$ cat src/rtl/spi_pkg.sv
// Shared definitions for the SPI register-access master.
// Holds the FSM state encoding, frame geometry and the read/write encodings
// used both on the RNW input and in the first bit of the serial frame.
package spi_pkg;

  typedef enum logic [2:0] {
    ST_IDLE  = 3'd0,
    ST_SETUP = 3'd1,
    ST_SHIFT = 3'd2,
    ST_HOLD  = 3'd3,
    ST_GAP   = 3'd4
  } state_t;

  localparam int FRAME_LEN    = 16;
  localparam int RD_FIRST_BIT = 8;   // first frame bit carrying read data

  // RNW input encoding
  localparam logic RNW_READ  = 1'b1;
  localparam logic RNW_WRITE = 1'b0;

  // First frame bit encoding (inverse of RNW)
  localparam logic FRAME_BIT0_WRITE = 1'b1;
  localparam logic FRAME_BIT0_READ  = 1'b0;

  // Frame layout, transmitted MSB first: {rw bit, addr[6:0], data[7:0]}.
  // Reads send zeros in the data field.
  function automatic logic [15:0] build_frame(input logic       rnw,
                                              input logic [6:0] addr,
                                              input logic [7:0] wd);
    logic       bit0;
    logic [7:0] data;
    bit0 = (rnw == RNW_READ) ? FRAME_BIT0_READ : FRAME_BIT0_WRITE;
    data = (rnw == RNW_READ) ? 8'h00 : wd;
    return {bit0, addr, data};
  endfunction

endpackage

$ cat src/rtl/spi_clk_gen.sv
// Half-period tick generator for the SPI master.
// Ports:
//   clk, rst_n : system clock, async active-low reset
//   en         : count while high; counter and phase clear while low
//   rise_o     : strobe on odd half-period ticks (1st, 3rd, ...)
//   fall_o     : strobe on even half-period ticks (2nd, 4th, ...)
// The first tick arrives CLK_DIV cycles after en rises.
module spi_clk_gen
  import spi_pkg::*;
#(
  parameter int CLK_DIV = 4
) (
  input  logic clk,
  input  logic rst_n,
  input  logic en,
  output logic rise_o,
  output logic fall_o
);

  localparam logic [7:0] DIV_M1 = 8'(CLK_DIV - 1);

  logic [7:0] cnt_q, cnt_d;
  logic       phase_q, phase_d;
  logic       tick;

  assign tick   = en && (cnt_q == DIV_M1);
  assign rise_o = tick && !phase_q;
  assign fall_o = tick &&  phase_q;

  always_comb begin
    cnt_d   = cnt_q;
    phase_d = phase_q;
    if (!en) begin
      cnt_d   = 8'd0;
      phase_d = 1'b0;
    end else if (tick) begin
      cnt_d   = 8'd0;
      phase_d = ~phase_q;
    end else begin
      cnt_d = cnt_q + 8'd1;
    end
  end

  always_ff @(posedge clk or negedge rst_n) begin
    if (!rst_n) begin
      cnt_q   <= 8'd0;
      phase_q <= 1'b0;
    end else begin
      cnt_q   <= cnt_d;
      phase_q <= phase_d;
    end
  end

endmodule

$ cat src/rtl/spi_master.sv
// SPI mode-0 master for 16-bit register frames {~rnw, addr[6:0], data[7:0]}.
// Ports:
//   clk, rst_n        : system clock, async active-low reset
//   req, rnw, addr, wd: transaction request; fields captured when accepted
//   rd                : read data, updated on the DONE cycle of a read
//   busy, done        : status / single-cycle completion pulse
//   sclk, mosi, csn   : SPI outputs (sclk idle low, csn idle high)
//   miso              : SPI input
//   dbg_state         : current FSM state encoding
// Handshake: req is a strobe honoured only when the FSM is idle and not in the
// done cycle; any req seen at other times is dropped, never queued.
module spi_master
  import spi_pkg::*;
#(
  parameter int CLK_DIV = 4
) (
  input  logic       clk,
  input  logic       rst_n,
  input  logic       req,
  input  logic       rnw,
  input  logic [6:0] addr,
  input  logic [7:0] wd,
  output logic [7:0] rd,
  output logic       busy,
  output logic       done,
  output logic       sclk,
  output logic       mosi,
  input  logic       miso,
  output logic       csn,
  output logic [2:0] dbg_state
);

  state_t      state_q, state_d;
  logic [4:0]  bit_cnt_q, bit_cnt_d;
  logic [15:0] tx_q, tx_d;
  logic [7:0]  rx_q, rx_d;
  logic [7:0]  rd_q, rd_d;
  logic        rnw_q, rnw_d;
  logic        busy_q, busy_d;
  logic        done_q, done_d;
  logic        sclk_q, sclk_d;
  logic        mosi_q, mosi_d;
  logic        csn_q, csn_d;
  logic        rise, fall;
  logic [15:0] frame_in;

  assign frame_in = build_frame(rnw, addr, wd);

  // Ticks alternate rise/fall from the first one: tick 1 starts bit 0,
  // ticks 1..32 are the 16 SCLK pulses, tick 33 (a "rise" slot) ends HOLD
  // and tick 34 (a "fall" slot) ends GAP.
  spi_clk_gen #(.CLK_DIV(CLK_DIV)) u_clk_gen (
    .clk    (clk),
    .rst_n  (rst_n),
    .en     (state_q != ST_IDLE),
    .rise_o (rise),
    .fall_o (fall)
  );

  always_comb begin
    state_d   = state_q;
    bit_cnt_d = bit_cnt_q;
    tx_d      = tx_q;
    rx_d      = rx_q;
    rd_d      = rd_q;
    rnw_d     = rnw_q;
    busy_d    = busy_q;
    done_d    = 1'b0;
    sclk_d    = sclk_q;
    mosi_d    = mosi_q;
    csn_d     = csn_q;
    case (state_q)
      ST_IDLE: begin
        if (done_q) begin
          busy_d = 1'b0;
        end else if (req) begin
          state_d   = ST_SETUP;
          rnw_d     = rnw;
          tx_d      = frame_in;
          mosi_d    = frame_in[15];
          rx_d      = 8'h00;
          bit_cnt_d = 5'd0;
          csn_d     = 1'b0;
          busy_d    = 1'b1;
        end
      end
      ST_SETUP: begin
        if (rise) begin
          state_d = ST_SHIFT;
          sclk_d  = 1'b1;
        end
      end
      ST_SHIFT: begin
        if (rise) begin
          sclk_d = 1'b1;
          if (bit_cnt_q >= 5'(RD_FIRST_BIT)) rx_d = {rx_q[6:0], miso};
        end else if (fall) begin
          sclk_d    = 1'b0;
          bit_cnt_d = bit_cnt_q + 5'd1;
          if (bit_cnt_q == 5'(FRAME_LEN - 1)) begin
            state_d = ST_HOLD;
            mosi_d  = 1'b0;
          end else begin
            tx_d   = tx_q << 1;
            mosi_d = tx_q[14];
          end
        end
      end
      ST_HOLD: begin
        if (rise) begin
          state_d = ST_GAP;
          csn_d   = 1'b1;
        end
      end
      ST_GAP: begin
        if (fall) begin
          state_d = ST_IDLE;
          done_d  = 1'b1;
          if (rnw_q == RNW_READ) rd_d = rx_q;
        end
      end
      default: state_d = ST_IDLE;
    endcase
  end

  always_ff @(posedge clk or negedge rst_n) begin
    if (!rst_n) begin
      state_q   <= ST_IDLE;
      bit_cnt_q <= 5'd0;
      tx_q      <= 16'h0000;
      rx_q      <= 8'h00;
      rd_q      <= 8'h00;
      rnw_q     <= 1'b0;
      busy_q    <= 1'b0;
      done_q    <= 1'b0;
      sclk_q    <= 1'b0;
      mosi_q    <= 1'b0;
      csn_q     <= 1'b1;
    end else begin
      state_q   <= state_d;
      bit_cnt_q <= bit_cnt_d;
      tx_q      <= tx_d;
      rx_q      <= rx_d;
      rd_q      <= rd_d;
      rnw_q     <= rnw_d;
      busy_q    <= busy_d;
      done_q    <= done_d;
      sclk_q    <= sclk_d;
      mosi_q    <= mosi_d;
      csn_q     <= csn_d;
    end
  end

  assign rd        = rd_q;
  assign busy      = busy_q;
  assign done      = done_q;
  assign sclk      = sclk_q;
  assign mosi      = mosi_q;
  assign csn       = csn_q;
  assign dbg_state = state_q;

endmodule

$ cat config.mk
export PLATFORM = asap7
export DESIGN_NAME = spi_master
export DESIGN_NICKNAME = d
export VERILOG_FILES = /design/src/rtl/spi_pkg.sv /design/src/rtl/spi_clk_gen.sv /design/src/rtl/spi_master.sv
export SDC_FILE = /design/constraint.sdc
export NUM_CORES = 1
export LEC_CHECK = 0
export BUFFER_PORTS_ARGS = -buffer_cell BUFx2_ASAP7_75t_R
export CELL_PAD_IN_SITES_DETAIL_PLACEMENT = 0
export CELL_PAD_IN_SITES_GLOBAL_PLACEMENT = 2
export CORE_MARGIN = 2.5
export CORE_UTILIZATION = 40
export CORNER = BC
export DETAILED_ROUTE_END_ITERATION = 8
export GPL_TIMING_DRIVEN = 0
export MAX_ROUTING_LAYER = M5
export PLACE_DENSITY = 0.85
export SKIP_CTS_REPAIR_TIMING = 1
export SLEW_MARGIN = 25
export SYNTH_ARGS = -nofsm -noshare
export SYNTH_HDL_FRONTEND = slang
export SYNTH_SLANG_ARGS = --single-unit
$ cat constraint.sdc
# times in ps, capacitances in fF
create_clock -name clk -period 443 [get_ports clk]
set_input_delay 132.9 -clock clk [delete_from_list [all_inputs] [get_ports clk]]
set_output_delay 132.9 -clock clk [all_outputs]
set_load 0.5 [all_outputs]
* Word-level counts from Yosys, hierarchy flattened
Index checks and enable logic that the tools add are counted.
** Storage, ports and cells
- Register bits after elaboration :: 54
- Input port bits :: 20
- Output and inout port bits :: 16
- Logic and storage cells :: 104
** Cells by class
- Add/subtract/negate cells :: 2
- Order comparisons :: 1
- Eq/ne operators :: 19
- Mux-type cells :: 48
- Bitwise operators :: 2
- Reductions and logical operators :: 19
** Operators with widths (count)
- 2-to-1 mux 15 bit :: 5
- 2-to-1 mux 8 bit :: 7
- one-hot mux 15 bit (2 select lines) :: 1
- 2-to-1 mux 3 bit :: 8
- != test 2 bit (second input constant) :: 12
- 2-to-1 mux 5 bit :: 4
- 2-to-1 mux 1 bit :: 17
- one-hot mux 8 bit (2 select lines) :: 1
- one-hot mux 3 bit (5 select lines) :: 1
- one-hot mux 5 bit (2 select lines) :: 1
- AND reduction 5 bit :: 2
- AND reduction 3 bit :: 3
- adder 8 x 1 -> 8 bit (second input constant) :: 1
- == test 8 x 2 -> 1 bit (second input constant) :: 1
- AND reduction 8 bit :: 1
- nonzero test 2 bit :: 4
- == test 3 x 2 -> 1 bit (second input constant) :: 2
- one-hot mux 1 bit (2 select lines) :: 3
- AND reduction 6 bit :: 1
- adder 5 x 1 -> 5 bit (second input constant) :: 1
- == test 5 x 4 -> 1 bit (second input constant) :: 1
- >= comparator 5 x 4 -> 1 bit (second input constant) :: 1
- AND reduction 4 bit :: 1
- == test 3 x 1 -> 1 bit (second input constant) :: 1
- 8 further kinds :: 11

* Depth between registers and ports, before layout
Gate-level depths: netlist of run 1.
- Depth in word-level cells :: 6
- Depth in mapped cells :: 7
- Mapped depth without buffers :: 5

* Modules after synthesis
Synthesis of run 1 repeated with hierarchy kept, for this count alone.
** Second synthesis, totals
- Cell total of the unflattened synthesis :: 287
- Area, all modules :: 41.801 um2
** By module, submodules not included
- spi_master :: times used 1, cells each 244, area each 34.890 um2, sequential area each 17.059 um2
- spi_clk_gen :: times used 1, cells each 43, area each 6.911 um2, sequential area each 3.412 um2

* Worst setup path after synthesis of run 1
No wires, ideal clock.
- Kind :: input to register
- From :: input req
- To :: register tx_q[10]
- Library setup time :: 15.1 ps
- Data arrival time :: 238.2 ps
- Required time :: 427.9 ps
- Path slack :: 189.7 ps
- Stages on the path :: 6
- Path buffers :: 1
- Cell sequence :: AND2x2 -> AND2x2 -> AO21x2 -> BUFx6f -> OA211x2 -> AOI21x1
** Between the ends
- Longest elaborated chain between the ends :: 2
** RTL lines
- from (decl) :: RTL line spi_master.sv:19 : input logic req,
- != test 2 bit (no line)
- AND reduction 6 bit (no line)
- to (signal assigned) :: RTL line spi_master.sv:142 : tx_q <= tx_d;
- to (decl) :: RTL line spi_master.sv:35 : logic [15:0] tx_q, tx_d;
No other way between the ends.
A chain may end at the register's enable or synchronous reset.

* Worst setup path in the final report of run 1
- From :: register state_q[0], in the netlist dbg_state[0]
- To :: output dbg_state[0]
** RTL lines
- from (decl) :: RTL line spi_master.sv:33 : state_t state_q, state_d;
- from (signal assigned) :: RTL line spi_master.sv:140 : state_q <= state_d;
- to (decl) :: RTL line spi_master.sv:30 : output logic [2:0] dbg_state
No word-level cell between the ends.

==> impl_metrics.py, run 1 <==
metrics = {
    "final_layout": {
        "post-route-cell-area_sq_um": 47.34,
        "fillers": 568,
        "area_growth_pct": 18.81,
        "antennaDiodeCount": 0,
        "drive_gt1_share_pct": 32.39,
        "fin_nets": 374,
    },
    "critical_path": {
        "path_max_fanout": 6,
        "crit_start": "dbg_state[0]",
        "cp-start-kind": "register",
        "crit_slowest_cell": "DFFASRHQNx1",
        "path_class": "register to primary output",
        "cp-end-kind": "primary output",
        "worst_r2r_endpoint": "tx_q[13]",
        "cp.required_ps": 310,
        "critical_path.cell_chain": "INVx1, BUFx2",
        "critical-path-max-stage-delay_ps": 60,
        "r2r-start": "u_clk_gen.cnt_q[0]",
        "cp_data_arrival_time_ps": 139,
        "r2r_setup_slack_ps": 230,
        "reg2reg_depth": 6,
        "endpoint": "dbg_state[0]",
    },
    "clock_network": {
        "clock_tree.root_cell": "BUFx2",
        "cts_tree": "done",
        "cts_sinks": 54,
        "cts-buffers-inserted": 5,
        "clockBufferDepth": 2,
        "cts-htree-levels": 2,
        "clkTransAtPathRegs_ps": 36,
        "clk_latency_ps": 44,
    },
    "hold_path": {
        "hold_class": "register to register",
    },
    "route": {
        "wl_m3_um": 371,
        "vias": 2660,
        "m2_length_um": 309,
        "route.detailed.drc": 0,
        "vias_per_cell": 6.230,
        "drtIter0Drc": 42,
        "drtPass1Iterations": 4,
        "wl_um": 770,
        "wl_m4_um": 49,
        "ant_nets": 0,
        "wl_per_cell_um": 1.803,
    },
    "yosys": {
        "yosysTopAreaCell": "DFFASRHQNx1",
        "synth_area_leaders": "DFFASRHQNx1 (51%), NAND2x1 (5.7%), OA211x2 (4.4%), AOI21x1 (4.1%), OAI21x1 (3.8%)",
        "yosys_warnings": 1,
        "synth_seq_cells": 54,
        "yosys_most_used_dff": "DFFASRHQNx1",
        "post-synth-top-area-fraction_pct": 51.37,
        "synth_area_sq_um": 39.85,
        "synthDistinctLibCells": 34,
        "synth_seq_area_share_pct": 51.37,
        "synth.most_common_cell": "DFFASRHQNx1",
        "async_reset_ff_share_pct": 100.0,
        "netlist_instances": 260,
        "netlist_top_cells_count": "DFFASRHQNx1 (54), INVx1 (29), NAND2x1 (26), OR3x1 (17), OA211x2 (15)",
        "avgSynthCellArea_sq_um": 0.1533,
    },
    "timing": {
        "min_period_ps": 272.4,
        "rsz0062_at_grt": "false",
        "slew_violations": 0,
        "finClkSkew_ps": 4.683,
        "setup_viol": 0,
        "fmax_mhz": 3672,
        "hold_viol": 0,
        "slew_headroom_pct": 42.86,
        "min_period_over_period_pct": 61.48,
        "fin_tns_setup_ps": 0,
        "worst_pin_slew_ps": 182.8,
        "fin_ws_ps": 170.6,
    },
    "global_routing": {
        "grtUsageTotal_pct": 5.387,
        "grt_pass1_wl_mm": 1.230,
        "grt_pass1_vias": 2428,
        "grt_max_degree": 55,
        "grt_overflow_total": 0,
    },
    "floorplan": {
        "fp.dieH_um": 14.98,
        "dieArea_sq_um": 224.4,
        "rows": 36,
        "die_x_um": 14.98,
        "num_io_pins": 36,
        "initial_core_util_pct": 41.26,
        "core_sq_um": 96.58,
    },
    "placed_design": {
        "placed_cell_area_sq_um": 46.74,
        "portBuffers": 34,
        "place_ws_ps": 167.2,
        "dp_hpwl_um": 578.4,
        "globalplace.congestion": 0.5504,
    },
    "flow_run": {
        "drv_cap": 0,
    },
    "outcome": {
        "status": "finished, final reports clean",
    },
    "pwr": {
        "pwr_density_cell_nw_per_um2": 12840,
        "peakVddDrop_mv": 2.917,
        "p_leak_nw": 23.10,
        "power.total_mw": 0.6080,
    },
}
## worst min path at each step
stage,cells after the start,to,from,slack [ps]
global route,1,csn,csn,40
CTS,1,tx_q[0],tx_q[0],39
finish,1,tx_q[0],tx_q[0],39
detailed placement,1,tx_q[0],tx_q[0],38
floorplan,1,tx_q[0],tx_q[0],36
global placement,1,tx_q[0],tx_q[0],38
## flip-flops by register name, summed over array words and instances (netlist names), 3 cells and up
register,cells
rx_q,8
u_clk_gen.cnt_q,8
bit_cnt_q,5
tx_q,15
dbg_state,3
rd,8
## cells by family after synthesis
family / count (synthesis) / synth area share, %
other: 1 / 0.1098
AO/OA/AOI/OAI: 66 / 18.51
XOR/XNOR: 5 / 2.012
buffers and inverters: 44 / 6.440
AND/OR/NAND/NOR: 90 / 21.55
flip-flops: 54 / 51.37
## final cells by class
cell class	instances	area, sq um	share of cell area [%]
tie cells	54	2.362	4.989
plain buffers	13	1.181	2.495
inverters	31	1.385	2.926
well taps	72	2.100	4.435
multi-input cells	161	16.77	35.42
flip-flops and latches	54	20.47	43.24
repair buffers	34	2.479	5.236
clock buffers	6	0.4374	0.9239
clock inverters	2	0.1604	0.3388
## power breakdown
group	internal [mW]	switching [mW]
clock network	0.0214	0.0602
logic	0.123	0.130
registers	0.225	0.0474
## worst max-delay path, delay by kind of cell (launching register included)
family                 cells  cell delay (ps)
buffers and inverters      2               36
DFF                        1               60
## metrics by stage
stage	hold WS, ps	instances	util, %
floorplan	36.15	313	-
detailed placement	37.94	419	48.40
finish	38.71	427	49.02
CTS	38.91	427	49.02
global placement	37.78	419	48.40
global route	39.55	427	49.02
## layout by cell type (no fill, tap or decap), drive strengths merged, types with 8 or more instances in the layout
| cell type | n |
|---|---|
| AND2 | 12 |
| AND3 | 12 |
| AO21 | 8 |
| AOI21 | 14 |
| BUF | 53 |
| DFFASRHQN | 54 |
| INV | 33 |
| NAND2 | 26 |
| OA21 | 14 |
| OA211 | 15 |
| OAI21 | 13 |
| OR3 | 17 |
| TIEHI | 54 |
## metal layers
layer | track usage (%) | up-vias | share of wire [%]
M7 | - | - | 0
M6 | - | 0 | 0
M5 | 1.677 | 0 | 5.2
M4 | 1.318 | 31 | 6.4
M3 | 7.996 | 102 | 48
M2 | 9.202 | 1511 | 40
M1 | - | 1016 | -
No activity file was read; power rests on OpenSTA's default activity.
==> inputs of run 2 (changes only) <==
--- a/config.mk
+++ b/config.mk
@@ -5,16 +5,17 @@
 export SDC_FILE = /design/constraint.sdc
 export NUM_CORES = 1
 export LEC_CHECK = 0
+export ABC_AREA = 1
 export BUFFER_PORTS_ARGS = -buffer_cell BUFx2_ASAP7_75t_R
 export CELL_PAD_IN_SITES_DETAIL_PLACEMENT = 0
 export CELL_PAD_IN_SITES_GLOBAL_PLACEMENT = 2
 export CORE_MARGIN = 2.5
-export CORE_UTILIZATION = 40
+export CORE_UTILIZATION = 36
 export CORNER = BC
 export DETAILED_ROUTE_END_ITERATION = 8
 export GPL_TIMING_DRIVEN = 0
 export MAX_ROUTING_LAYER = M5
-export PLACE_DENSITY = 0.85
+export PLACE_DENSITY = 0.81
 export SKIP_CTS_REPAIR_TIMING = 1
 export SLEW_MARGIN = 25
 export SYNTH_ARGS = -nofsm -noshare
==> constraint.sdc (replaced) <==
# times in ps, capacitances in fF
create_clock -name clk -period 240 [get_ports clk]
set_input_delay 72 -clock clk [delete_from_list [all_inputs] [get_ports clk]]
set_output_delay 72 -clock clk [all_outputs]
set_load 0.5 [all_outputs]
==> impl_metrics.py, run 2 <==
metrics = {
    "route": {
        "wl_per_cell_um": 1.756,
        "vias": 2838,
        "drtPass1Iterations": 2,
        "route.detailed.drc": 0,
        "vias_per_cell": 5.975,
        "wl_um": 834,
        "drtIter0Drc": 68,
        "ant_nets": 0,
    },
    "floorplan": {
        "die_x_um": 16.02,
        "core_sq_um": 118.4,
        "initial_core_util_pct": 36.90,
        "num_io_pins": 36,
        "fp.dieH_um": 16.02,
        "rows": 40,
        "dieArea_sq_um": 256.5,
    },
    "flow_run": {
        "drv_cap": 0,
    },
    "clock_network": {
        "cts-htree-levels": 2,
        "clk_latency_ps": 46,
        "cts-buffers-inserted": 5,
        "cts_tree": "done",
        "clkTransAtPathRegs_ps": 24,
        "cts_sinks": 54,
        "clockBufferDepth": 2,
        "clock_tree.root_cell": "BUFx4",
    },
    "timing": {
        "hold_viol": 0,
        "rsz0062_at_grt": "false",
        "worst_pin_slew_ps": 198.4,
        "slew_headroom_pct": 37.99,
        "fin_tns_setup_ps": 0,
        "finClkSkew_ps": 4.076,
        "setup_viol": 0,
        "min_period_ps": 221.3,
        "slew_violations": 0,
        "fmax_mhz": 4518,
        "min_period_over_period_pct": 92.22,
    },
    "placed_design": {
        "globalplace.congestion": 0.5589,
        "portBuffers": 35,
        "dp_hpwl_um": 626.8,
    },
    "final_layout": {
        "final_util_pct": 43.72,
        "fin_nets": 414,
        "top_register": "tx_q",
        "antennaDiodeCount": 0,
        "fillers": 647,
        "drive_gt1_share_pct": 19.49,
        "largest_register_ffs": 15,
        "final_cell_mix": "DFFASRHQNx1 (54), TIEHIx1 (54), OAI21x1 (48)",
        "area_growth_pct": 18.49,
    },
    "yosys": {
        "netlist_top_cells_count": "DFFASRHQNx1 (54), OAI21x1 (48), INVx1 (45), NAND2x1 (35), NOR2x1 (25)",
        "yosys_warnings": 1,
        "yosys_most_used_dff": "DFFASRHQNx1",
        "async_reset_ff_share_pct": 100.0,
        "avgSynthCellArea_sq_um": 0.1461,
        "synth_area_leaders": "DFFASRHQNx1 (47%), OAI21x1 (13%), NAND2x1 (7.0%), NOR2x1 (5.0%), INVx1 (4.5%)",
        "netlist_instances": 299,
        "yosysTopAreaCell": "DFFASRHQNx1",
        "synth.most_common_cell": "DFFASRHQNx1",
        "synth_seq_area_share_pct": 46.86,
        "synth_area_sq_um": 43.68,
        "post-synth-top-area-fraction_pct": 46.86,
        "synthDistinctLibCells": 29,
        "synth_seq_cells": 54,
    },
    "critical_path": {
        "cp_data_arrival_time_ps": 261,
        "path_max_fanout": 6,
        "cp-start-kind": "register",
        "cp-end-kind": "register",
        "path_class": "register to register",
        "cp.required_ps": 280,
    },
    "global_routing": {
        "grt_pass1_wl_mm": 1.378,
        "use_m3_pct": 7.261,
        "grt_max_degree": 55,
        "gr-usage-m4_pct": 2.027,
        "grt_pass1_vias": 2592,
        "grt_use_m2_pct": 9.421,
        "grt_overflow_total": 0,
        "grt.busiest_layer": "M2",
        "grtUsageTotal_pct": 5.257,
    },
    "pwr": {
        "peakVddDrop_mv": 3.489,
        "p_leak_nw": 26.90,
        "pwr_density_cell_nw_per_um2": 8589,
    },
    "hold_path": {
        "hold_class": "input pin to register",
    },
    "outcome": {
        "status": "finished, final reports clean",
    },
}
run 2: metal layers:
layer	share of wire (%)	wire [um]	vias up
M2	42	351	1596
M7	0	0	-
M1	-	-	1105
M4	9.4	78	26
M3	45	378	111
M5	3.2	27	0
M6	0	0	0
run 2: worst max-delay path, cell delays in order (launching register included):
cell         delay [ps]
DFFASRHQNx1          52
INVx1                15
NAND2x1              19
NOR2x1               16
NAND3x1              20
NOR2x1               18
NOR2x1               32
NOR2x2               16
INVx2                16
OAI21x1               9
run 2: final timing paths:
path | from | to | slack (ps) | cells after the start
max | u_clk_gen.cnt_q[0] | bit_cnt_q[4] | 19 | 9
min | miso | rx_q[0] | 35 | 3
max reg2reg | u_clk_gen.cnt_q[0] | bit_cnt_q[4] | 19 | 9
min reg2reg | rx_q[7] | rd[7] | 38 | 1
max in group asynchronous | rst_n | csn | 103 | 1
min in group asynchronous | rst_n | bit_cnt_q[1] | 59 | 1
run 2: kinds of logic (layout without fill, tap and decap cells):
family | Yosys count | in the layout | synth area share (%)
AOI/OAI and AO/OA | 94 | 94 | 24.87
and+or+nand+nor | 86 | 86 | 19.39
buffers and inverters | 61 | 104 | 7.677
DFF | 54 | 54 | 46.86
xor gates and xnor gates | 3 | 3 | 1.101
other | 1 | 54 | 0.1001
run 2: power breakdown:
| part | switching (mW) | internal, mW | total (mW) |
|---|---|---|---|
| Clock | 0.115 | 0.0755 | 0.191 |
| Sequential | 0.00292 | 0.222 | 0.225 |
| Combinational | 0.0194 | 0.00955 | 0.0289 |
| Total | 0.138 | 0.307 | 0.445 |
run 2: through the flow:
step                      hold slack (ps)  cells  area (sq um)  power, mW  setup WS (ps)
after floorplan                     36.35    352         46.00     0.2462          40.51
after detailed placement            38.03    467         50.88     0.2613          21.62
after CTS                           34.21    475         51.76     0.4498          19.73
after global routing                32.69    475         51.76     0.4623          9.058
after global placement              37.41    467         50.88     0.2611          20.78
final                               34.85    475         51.76     0.4445          18.68
run 2: layout make-up:
type | count | area, sq um | area share [%]
plain buffers | 11 | 1.050 | 2.028
clock buffers | 6 | 0.6853 | 1.324
clock inverters | 2 | 0.1895 | 0.3662
inverters | 50 | 2.304 | 4.451
multi-input cells | 183 | 19.81 | 38.28
flip-flops and latches | 54 | 20.47 | 39.55
well taps | 80 | 2.333 | 4.507
tie cells | 54 | 2.362 | 4.563
repair buffers | 35 | 2.552 | 4.930
